<file path="src/rtl/turtle_cpu_pkg.sv">
// turtle_cpu_pkg: shared types for the turtle CPU board glue
package turtle_cpu_pkg;
  typedef enum logic [2:0] {
    RESET_HOLD = 3'd0,
    RUN        = 3'd1,
    STEP_WAIT  = 3'd2,
    STEP_PULSE = 3'd3,
    HALTED     = 3'd4
  } run_state_t;
endpackage

</file>
<file path="src/rtl/turtle_debouncer.sv">
// turtle_debouncer: 2-flop synchronizer plus consecutive-sample debouncer for one raw board input
module turtle_debouncer #(
  parameter int DEBOUNCE_CYCLES = 16
) (
  input  logic clk,
  input  logic reset,
  input  logic raw_i,
  output logic db_o
);
  localparam int CW = $clog2(DEBOUNCE_CYCLES + 1);
  logic s1_q, s2_q;
  logic [CW-1:0] cnt_q;
  logic full;
  assign full = cnt_q == CW'(DEBOUNCE_CYCLES);
  always_ff @(posedge clk)
    if (reset) begin
      s1_q <= 1'b0;
      s2_q <= 1'b0;
      cnt_q <= '0;
      db_o <= 1'b0;
    end else begin
      s1_q <= raw_i;
      s2_q <= s1_q;
      cnt_q <= (s2_q == db_o || full) ? '0 : cnt_q + 1'b1;
      if (s2_q != db_o && full) db_o <= ~db_o;
    end
endmodule

</file>
<file path="src/rtl/turtle_run_controller.sv">
// turtle_run_controller: free-run / single-step / halt sequencing of the turtle core clock enable
module turtle_run_controller
  import turtle_cpu_pkg::*;
#(
  parameter int DEBOUNCE_CYCLES   = 16,
  parameter int RUN_DIVIDER       = 4,
  parameter int RESET_HOLD_CYCLES = 8,
  parameter int PC_WIDTH          = 10,
  parameter int COUNT_WIDTH       = 32
) (
  input  logic                   clk,
  input  logic                   reset,
  input  logic                   manual_clk_sw,
  input  logic                   pulse_clk_btn,
  input  logic [PC_WIDTH-1:0]    pc,
  input  logic                   halt_instr,
  input  logic                   bp_enable,
  input  logic [PC_WIDTH-1:0]    bp_addr,
  output logic                   core_reset,
  output logic                   cpu_clk_en,
  output logic                   halted,
  output logic [2:0]             run_state,
  output logic [COUNT_WIDTH-1:0] cycle_count
);
  localparam int DW = $clog2(RUN_DIVIDER);
  localparam int HW = $clog2(RESET_HOLD_CYCLES + 1);
  run_state_t state_q;
  logic [DW-1:0] div_q;
  logic [HW-1:0] hold_q;
  logic [COUNT_WIDTH-1:0] cnt_q;
  logic rst_q, en_q, halted_q, btn_prev_q, press_q;
  logic sw_db, btn_db, tick, stop;
  turtle_debouncer #(.DEBOUNCE_CYCLES(DEBOUNCE_CYCLES)) u_sw (
    .clk(clk), .reset(reset), .raw_i(manual_clk_sw), .db_o(sw_db)
  );
  turtle_debouncer #(.DEBOUNCE_CYCLES(DEBOUNCE_CYCLES)) u_btn (
    .clk(clk), .reset(reset), .raw_i(pulse_clk_btn), .db_o(btn_db)
  );
  assign tick = div_q == DW'(RUN_DIVIDER - 1);
  assign stop = halt_instr | (bp_enable & (pc == bp_addr));
  always_ff @(posedge clk)
    if (reset) begin
      state_q <= RESET_HOLD;
      div_q <= '0;
      hold_q <= '0;
      cnt_q <= '0;
      rst_q <= 1'b1;
      en_q <= 1'b0;
      halted_q <= 1'b0;
      btn_prev_q <= 1'b0;
      press_q <= 1'b0;
    end else begin
      btn_prev_q <= btn_db;
      press_q <= btn_db & ~btn_prev_q;
      if (en_q && cnt_q != '1) cnt_q <= cnt_q + 1'b1;
      en_q <= 1'b0;
      case (state_q)
        RESET_HOLD:
          if (hold_q == HW'(RESET_HOLD_CYCLES - 1)) begin
            rst_q <= 1'b0;
            div_q <= '0;
            state_q <= sw_db ? STEP_WAIT : RUN;
          end else hold_q <= hold_q + 1'b1;
        RUN: begin
          div_q <= tick ? '0 : div_q + 1'b1;
          if (tick) en_q <= ~stop;
          if (tick && stop) begin
            state_q <= HALTED;
            halted_q <= 1'b1;
          end else if (sw_db) state_q <= STEP_WAIT;
        end
        STEP_WAIT:
          if (!sw_db) begin
            state_q <= RUN;
            div_q <= '0;
          end else if (press_q) begin
            state_q <= halt_instr ? HALTED : STEP_PULSE;
            halted_q <= halt_instr;
            en_q <= ~halt_instr;
          end
        STEP_PULSE: state_q <= STEP_WAIT;
        HALTED:
          if (sw_db && press_q && !halt_instr) begin
            state_q <= STEP_PULSE;
            halted_q <= 1'b0;
            en_q <= 1'b1;
          end
        default: begin
          state_q <= RESET_HOLD;
          hold_q <= '0;
          rst_q <= 1'b1;
          halted_q <= 1'b0;
        end
      endcase
    end
  assign core_reset = rst_q;
  assign cpu_clk_en = en_q;
  assign halted = halted_q;
  assign run_state = state_q;
  assign cycle_count = cnt_q;
endmodule

</file>
<file path="config.mk">
export PLATFORM = ihp-sg13g2
export DESIGN_NAME = turtle_run_controller
export DESIGN_NICKNAME = d
export VERILOG_FILES = /design/src/rtl/turtle_cpu_pkg.sv /design/src/rtl/turtle_debouncer.sv /design/src/rtl/turtle_run_controller.sv
export SDC_FILE = /design/constraint.sdc
export NUM_CORES = 1
export LEC_CHECK = 0
export BUFFER_PORTS_ARGS = -buffer_cell sg13g2_buf_1
export CORE_MARGIN = 20
export CORE_UTILIZATION = 30
export DETAILED_ROUTE_END_ITERATION = 8
export PLACE_DENSITY = 0.47
export SYNTH_ARGS = -nofsm -noshare
export SYNTH_HDL_FRONTEND = slang
export SYNTH_SLANG_ARGS = --single-unit
export TNS_END_PERCENT = 50
</file>
<file path="constraint.sdc">
create_clock -name clk -period 3.85 [get_ports clk]
set_input_delay 0.385 -clock clk [delete_from_list [all_inputs] [get_ports clk]]
set_output_delay 0.385 -clock clk [all_outputs]
set_load 0.01 [all_outputs]
</file>
* Word level (Yosys, flattened, before mapping) *
Index checks and enable logic that the tools add are counted.

cells by class
  equal/unequal tests = 23
  multiplexer cells = 27
  add/sub/neg operators = 5
  reduce and logical (&&, ||, !) cells = 20
  bitwise logic cells = 10

operator list
  cell                   number
  $add 32x1->32 const B  1
  $ne 32x32->1 const B   1
  $mux 3                 7
  $pmux 3 s5             1
  $ne 2x2->1 const B     6
  $add 5x1->5 const B    2
  $eq 10x10->1           1
  $eq 5x5->1 const B     2
  $mux 1                 9
  $mux 2                 4
  $pmux 4 s2             1
  $not 1->1              7
  $eq 3x2->1 const B     2
  $logic_and 1x1->1      6
  $pmux 2 s3             1
  $reduce_or 2->1        3
  $reduce_and 5->1       1
  $add 4x1->4 const B    1
  $eq 4x3->1 const B     1
  $mux 4                 1
  $pmux 1 s4             1
  $reduce_and 2->1       2
  $reduce_and 4->1       1
  $reduce_or 4->1        1
  other kinds (18)       22

word-level totals
  register bits after elaboration = 62
  input bits = 26
  output and inout port bits = 38

* Longest topological paths before layout *
Gate-level depths: netlist of run 1.

  depth in word-level cells = 6
  mapped depth = 7
  mapped depth without buffers = 6

* By module *
A second synthesis of run 1 with hierarchy kept.

unflattened totals
  cell total of the unflattened synthesis = 392
  area total of the unflattened synthesis = 6415.6 um^2

modules (own cells, without submodules)
  module                 area an instance (um^2)  cells each  instances
  turtle_run_controller  5098.4                   326         1
  turtle_debouncer       658.6                    33          2

* Worst setup path before layout of run 1 *
Ideal clock, no wire load.

  path type = register to register
  start point = reg cnt_q[18] (netlist: cycle_count[18])
  end point = reg cnt_q[25] (netlist: cycle_count[25])
  buffers on the path = 0
  stages on the path, launching flop included = 7
  arrival = 1.213 ns
  slack = 2.515 ns
  clock period less this slack = 1.335 ns
  setup time = 0.122 ns
  cells stage by stage = dfrbpq_1 -> and2_1 -> nand4_1 -> nor4_2 -> nand4_1 -> xor2_1 -> nor2_1

between the ends
  cells in the longest elaborated chain, start to end = 2

RTL lines
  item                                                   line                         RTL
  start: declaration                                     turtle_run_controller.sv:30  logic [COUNT_WIDTH-1:0] cnt_q;
  start signal: assignment                               turtle_run_controller.sv:55  if (en_q && cnt_q != '1) cnt_q <= cnt_q + 1'b1;
  branches (longest 2 deep; another with $add 32x1->32)  --

Parallel ways; which one is timed is not known.
A chain may end at the register's enable or synchronous reset.

* Final worst setup path of run 1 *
  start point = reg cnt_q[0] (netlist: cycle_count[0])
  end point = reg cnt_q[25] (netlist: cycle_count[25])

Same word-level chain as after synthesis.

==> results of run 1 <==
sequential cells by signal (all words and copies together), names as in the netlist:
| signal | flops |
|---|---|
| u_sw.s2_q | 1 |
| run_state | 3 |
| press_q | 1 |
| cycle_count | 32 |
| core_reset | 1 |
| u_sw.s1_q | 1 |
| btn_prev_q | 1 |
| halted | 1 |
| u_sw.db_o | 1 |
| u_btn.db_o | 1 |
| cpu_clk_en | 1 |
| u_sw.cnt_q | 5 |
| u_btn.s1_q | 1 |
| u_btn.cnt_q | 5 |
| div_q | 2 |
| hold_q | 4 |
| u_btn.s2_q | 1 |
layout make-up:
class	count	area, um2	area share (%)
inverter	19	103	1.34
clock inverter	2	10.9	0.141
sequential	62	3040	39.2
tie	62	450	5.81
multi-input combinational	281	2820	36.5
timing repair buffer	78	566	7.32
clock buffer	17	749	9.68
power by group through the flow:
| stage | logic (mW) | clock network, mW | registers (mW) |
|---|---|---|---|
| 6_report | 0.141 | 0.859 | 0.926 |
| 5_1_grt | 0.158 | 0.905 | 0.930 |
| 4_1_cts | 0.141 | 0.877 | 0.927 |
| 3_5_place_dp | 0.141 | 0 | 0.934 |
| 3_3_place_gp | 0.140 | 0 | 0.934 |
| 2_1_floorplan | 0.108 | 0 | 0.924 |
worst paths after layout:
| kind | start | to | slack (ns) | cells past startpoint |
|---|---|---|---|---|
| min reg2reg | btn_prev_q$_SDFF_PP0_ | press_q$_SDFF_PP0_ | 0.23 | 1 |
| max | cycle_count[0]$_SDFFE_PP0P_ | cycle_count[25]$_SDFFE_PP0P_ | 2.17 | 6 |
| max reg2reg | cycle_count[0]$_SDFFE_PP0P_ | cycle_count[25]$_SDFFE_PP0P_ | 2.17 | 6 |
| min | btn_prev_q$_SDFF_PP0_ | press_q$_SDFF_PP0_ | 0.23 | 1 |
layer usage:
metal	GRT usage, %	part of all wire (%)	vias up
Metal1	-	-	1577
Metal2	12.4	55	1201
Metal3	7.98	45	19
Metal4	0	0.42	0
Metal5	0	0	-
synth_stat cells, drive strengths merged (5+ instances only):
cell type / n / share of area [%]
nand2b: 5 / 0.75
nand3: 20 / 3.0
and2: 9 / 1.3
nand4: 10 / 1.8
nor4: 13 / 2.9
buf: 13 / 1.6
xnor2: 29 / 6.9
nor3: 27 / 4.2
and3: 7 / 1.5
xor2: 8 / 1.9
a21oi: 27 / 4.0
and4: 5 / 1.2
nor2: 47 / 5.6
inv: 19 / 1.7
nand2: 26 / 3.1
dfrbpq: 62 / 50
nor2b: 13 / 1.9
o21ai: 14 / 2.1
through the flow:
stage	total power, mW	setup WS (ns)	utilization, %
after floorplan	1.03	2.51	-
after global placement	1.07	2.24	36.2
after detailed placement	1.08	2.18	36.2
after CTS	1.94	2.17	40.2
after global routing	1.99	2.05	40.2
final	1.93	2.17	40.2
worst max-delay path, cell delays in order (launching register included):
cell	delay, ns
dfrbpq_1	0.22
and3_2	0.18
nand4_1	0.43
nor4_2	0.33
nand4_1	0.20
xor2_1	0.13
nor2_1	0.06
cell families (layout without fill, tap and decap cells):
kind of cell           after synthesis  in the layout  synth area share, %
AO/OA/AOI/OAI                       50             50                 7.98
XOR/XNOR                            37             37                 8.85
buffers and inverters               32            116                 3.32
flip-flops                          62             62                 50.1
multiplexers                         1              1                0.299
other                                1             62                0.120
AND/OR/NAND/NOR                    193            193                 29.4
==> out/results.ini, run 1 <==
[outcome]
status = complete, but fails checks
failed_checks = fanout limit

[cts]
cts-root-to-sink-buffers = 2
cts-hold-fix-buffers = 0
post-cts-setup-buffer-count = 0
clkLatencyLatePin_ns = 0.29
numClockSinks = 62
clk_pin_slew_ns = 0.03
cts.repair.resized = 0
ctsHtreeMaxLevel = 4
cts_tree = done
numCtsBuffers = 17
ctsRootBufferMaster = buf_8

[drt]
metal4WireLength_um = 48
dr.first_iter.drc_count = 97
detailed_route_via_count = 2797
remaining_drc_errors = 0
average_via_count_per_standard_cell = 5.37
drt_wl_total_um = 11500
drt_pre_antenna_iters = 4
wire_length_per_cell_after_detailed_routing_um = 22.2
route.antenna.remaining_nets = 0
detailroute.wirelength.metal3_um = 5190
wirelength_metal2_um = 6320

[timing]
report.final.slew_viol_count = 0
max_clock_freq_mhz = 595
timing.clock.skew_ns = 0.00897
worstMarginPinSlew_ns = 0.485
timing.final.setup_violations = 0
slew_headroom_pct = 80.6
setup_total_negative_slack_ns = 0
setup_repair_after_global_routing_missed_its_margin = false
timing.hold.ws_ns = 0.226
fanout_violations = 1
final_min_period_over_clock_period_pct = 43.6
fin_crit_ns = 1.68
finalHoldViolCount = 0

[power]
power.net_switching_mw = 0.341
netSwitchingFraction_pct = 17.7
sequential_share_of_power_pct = 48.1
power.density_nw_per_um2 = 249
vdd_ir_drop_max_mv = 3.20
share_clk_of_total_power_pct = 44.6
leakage_nw = 750
power.internal_mw = 1.58
comb_power_share_pct = 7.3

[global_route]
grt_util_all_layers_pct = 4.98
via_count_of_the_first_global_routing_pass = 2986
grt_antenna_before_repair = 0
first_pass_grt_wire_length_um = 18800
grt-ovfl-total = 0
grt_max_degree = 17

[worst_setup_path]
timing_worst_setup_path_type = flop to flop
setup_crit_end_kind = flop
critical_path.max_fanout = 7
crit_path_start_kind = flop
data_required_time_at_the_worst_endpoint_ns = 4.02
cp.arrival_ns = 1.84

[final_layout]
n_fill_cell = 1230
layout_commonest_cell = buf_1
post_layout_nonfiller_instances = 521
layout-area-overhead-vs-synth_pct = 27.5
antenna_diode_count = 0
layout.nets = 547
stdcell_area_um2 = 7740
post_route_cells_drive_above_1_share_pct = 4.41
mostFrequentLayoutCells = buf_1, dfrbpq_1, tiehi, nor2_1, xnor2_1

[logic_synthesis]
yosysWarningCount = 1
syn_area_per_cell_um2 = 16.1
synthDistinctLibCells = 31
post_synth_instance_area_um2 = 6070
postSynthRegisterBits = 62
postSynthCellCount = 376
synth_ff_type = dfrbpq_1
fraction_of_the_yosys_area_taken_by_sequential_cells_pct = 50.1

[placed_design]
placedCellCount = 502
detailed_place.area_um2 = 6980
portBuffers = 63
gpl.final_weighted_congestion = 0.495
detailed_place_hpwl_um = 9130

[floorplanning]
rows = 36
initial_utilization_pct = 31.5
floorplan.tapcells = 0
core_area_um2 = 19300
design.die.area_um2 = 33200
die_h_um = 182
pin_count = 64
die_x_um = 182

[worst_hold_path]
timing.hold.worst.class = flop to flop

[run]
timing.max_cap.violations = 0

No activity file was read; power rests on OpenSTA's default activity.
==> inputs of run 2 (changes only) <==
==> constraint.sdc (replaced) <==
create_clock -name clk -period 1.6 [get_ports clk]
set_input_delay 0.16 -clock clk [delete_from_list [all_inputs] [get_ports clk]]
set_output_delay 0.16 -clock clk [all_outputs]
set_load 0.01 [all_outputs]
==> run 2 against run 1 <==
Net effect:
- the flow still finishes with violations (fanout limit)
- setup slack worse by 2.0 ns
- flip-flop and latch count stayed put
- clock-buffer cell count stayed put
- via count is 2.6% higher
- register-to-register slack worse by 2.0 ns
- non-clock buffer count is 8 higher
- core utilization is 0.45 points higher
- total power is 140% higher
- clock skew is 0.0031 ns lower
- fmax is 16% higher
- sequential share of layout area is 0.44 points lower
- critical path type unchanged
==> out/results.ini, run 2 (same netlist as run 1, synthesis figures left out) <==
[outcome]
status = complete, but fails checks
failed_checks = fanout limit

[global_route]
global_route.peak_usage_layer = Metal2
grt_antenna_before_repair = 0  ; unchanged
grt_use_metal3_pct = 8.18  ; +0.20 points
grt_util_all_layers_pct = 5.10  ; +0.12 points
via_count_of_the_first_global_routing_pass = 3090  ; +3.5%
grtUsagemetal4_pct = 0  ; unchanged
grt-ovfl-total = 0  ; unchanged
first_pass_grt_wire_length_um = 19300  ; +2.8%
grt_max_degree = 17  ; unchanged
gr-usage-metal2_pct = 12.7  ; +0.28 points

[final_layout]
antenna_diode_count = 0  ; unchanged
layout.nets = 555  ; +1.5%
mostFrequentLayoutCells = buf_1, dfrbpq_1, tiehi, nor2_1, xnor2_1
largest_register_ff_count = 32  ; unchanged
layout_commonest_cell = buf_1
final_core_utilization_pct = 40.6  ; +0.45 points
layout-area-overhead-vs-synth_pct = 29.0
post_route_cells_drive_above_1_share_pct = 4.91  ; +0.50 points
stdcell_area_um2 = 7830  ; +1.1%

[timing]
finalHoldViolCount = 0  ; unchanged
final_min_period_over_clock_period_pct = 90.6  ; +47 points
fanout_violations = 1  ; unchanged
fin_crit_ns = 1.45  ; -0.230 ns
timing.final.setup_violations = 0  ; unchanged
max_clock_freq_mhz = 690  ; +16%
setup_total_negative_slack_ns = 0  ; unchanged
report.final.slew_viol_count = 0  ; unchanged
worstMarginPinSlew_ns = 0.267  ; -0.218 ns
slew_headroom_pct = 89.4  ; +8.7 points
timing.clock.skew_ns = 0.00588  ; -0.00309 ns
setup_repair_after_global_routing_missed_its_margin = false

[power]
leakage_nw = 743  ; -0.92%
power.internal_mw = 3.81  ; +140%
share_clk_of_total_power_pct = 44.5  ; about the same
power.net_switching_mw = 0.814  ; +140%
comb_power_share_pct = 7.4  ; about the same
netSwitchingFraction_pct = 17.6  ; -0.11 points
power.density_nw_per_um2 = 592  ; +140%
sequential_share_of_power_pct = 48.1  ; about the same
vdd_ir_drop_max_mv = 11.5  ; +260%

[floorplanning]
initial_utilization_pct = 31.5  ; unchanged
floorplan.tapcells = 0  ; unchanged
die_x_um = 182  ; unchanged
design.die.area_um2 = 33200  ; unchanged
pin_count = 64  ; unchanged
rows = 36  ; unchanged
core_area_um2 = 19300  ; unchanged
die_h_um = 182  ; unchanged

[run]
timing.max_cap.violations = 0  ; unchanged

[worst_setup_path]
critical_path.max_fanout = 7  ; unchanged
setup_crit_end_kind = flop
crit_chain = and3_2, nand4_1, buf_1, nor4_2, nand4_1, xor2_1, nor2_1
delay_of_the_slowest_critical_path_stage_ns = 0.27  ; -0.16 ns
crit_path_start_kind = flop
cp.arrival_ns = 1.62  ; -0.22 ns
cpMaxStageDelayCell = nor4_2
timing_worst_setup_path_type = flop to flop
critical-path-top-cell-by-count = nand4_1
data_required_time_at_the_worst_endpoint_ns = 1.77  ; -2.25 ns

[worst_hold_path]
timing.hold.worst.class = input port to flop

[drt]
average_via_count_per_standard_cell = 5.43  ; +1.1%
dr.first_iter.drc_count = 67  ; -31%
drt_pre_antenna_iters = 4  ; unchanged
detailed_route_via_count = 2870  ; +2.6%
wire_length_per_cell_after_detailed_routing_um = 22.2  ; +0.22%
route.antenna.remaining_nets = 0  ; unchanged
remaining_drc_errors = 0  ; unchanged
drt_wl_total_um = 11800  ; +1.8%

[cts]
numCtsBuffers = 17  ; unchanged
ctsHtreeMaxLevel = 4  ; unchanged
numClockSinks = 62  ; unchanged
cts.repair.resized = 0  ; unchanged
clk_pin_slew_ns = 0.03  ; about the same
cts-root-to-sink-buffers = 2  ; unchanged
cts_tree = done
ctsRootBufferMaster = buf_8
clkLatencyLatePin_ns = 0.29  ; about the same

[placed_design]
portBuffers = 63  ; unchanged
gpl.final_weighted_congestion = 0.498  ; +0.44%
detailed_place_hpwl_um = 9240  ; +1.3%
detailed_place.area_um2 = 7020  ; +0.57%

-- run 2: cell types whose count changed in the layout (fill, tap and decap cells not counted), sizes merged --
cell,previous run,this run
buf,95,101
dlygate4sd3,0,2
-- run 2: path summary, 6_finish.rpt --
kind                                                     end  cells after the start  slack, ns                   startpoint
worst max-delay path            cycle_count[25]$_SDFFE_PP0P_                      7       0.15  cycle_count[2]$_SDFFE_PP0P_
worst min-delay path            cycle_count[22]$_SDFFE_PP0P_                      2       0.12                        reset
worst max register to register  cycle_count[25]$_SDFFE_PP0P_                      7       0.15  cycle_count[2]$_SDFFE_PP0P_
worst min register to register            press_q$_SDFF_PP0_                      1       0.23        btn_prev_q$_SDFF_PP0_
-- run 2: layout make-up --
class	instances	area, um2
fill	1239	11400
sequential	62	3040
multi-input combinational	281	2820
clock buffer	17	749
timing repair buffer	86	653
tie	62	450
inverter	19	103
clock inverter	2	10.9
-- run 2: stage by stage --
stage	worst slack, ns	total power [mW]	cells	hold WS [ns]
after global placement	0.213	2.58	507	0.222
after global routing	0.0257	4.79	529	0.126
after floorplan	0.265	2.48	437	0.214
after detailed placement	0.151	2.58	507	0.223
final	0.150	4.63	529	0.121
after CTS	0.136	4.67	528	0.113
-- run 2: what timing repair did --
action                                  CTS  global route
hold buffers                              2             0
setup buffers                             0             1
endpoints found under the setup margin    0             7
hold endpoints to repair                  2             0
-- run 2: power by group through the flow --
stage	clock (mW)	combinational, mW	sequential [mW]
2_1_floorplan	0	0.260	2.22
6_report	2.06	0.342	2.23
3_3_place_gp	0	0.337	2.25
5_1_grt	2.17	0.391	2.23
4_1_cts	2.10	0.341	2.23
3_5_place_dp	0	0.337	2.24
-- run 2: layer usage --
layer   vias up  wire length (um)
Metal5        -                 0
Metal4        0                49
Metal2     1260              6500
Metal1     1590                 -
Metal3       20              5210
-- run 2: critical path, delay by kind of cell (launching register included) --
family	cells	cell delay (ns)
xor+xnor	1	0.12
simple gates	5	0.81
buf+inv	1	0.18
flops	1	0.22
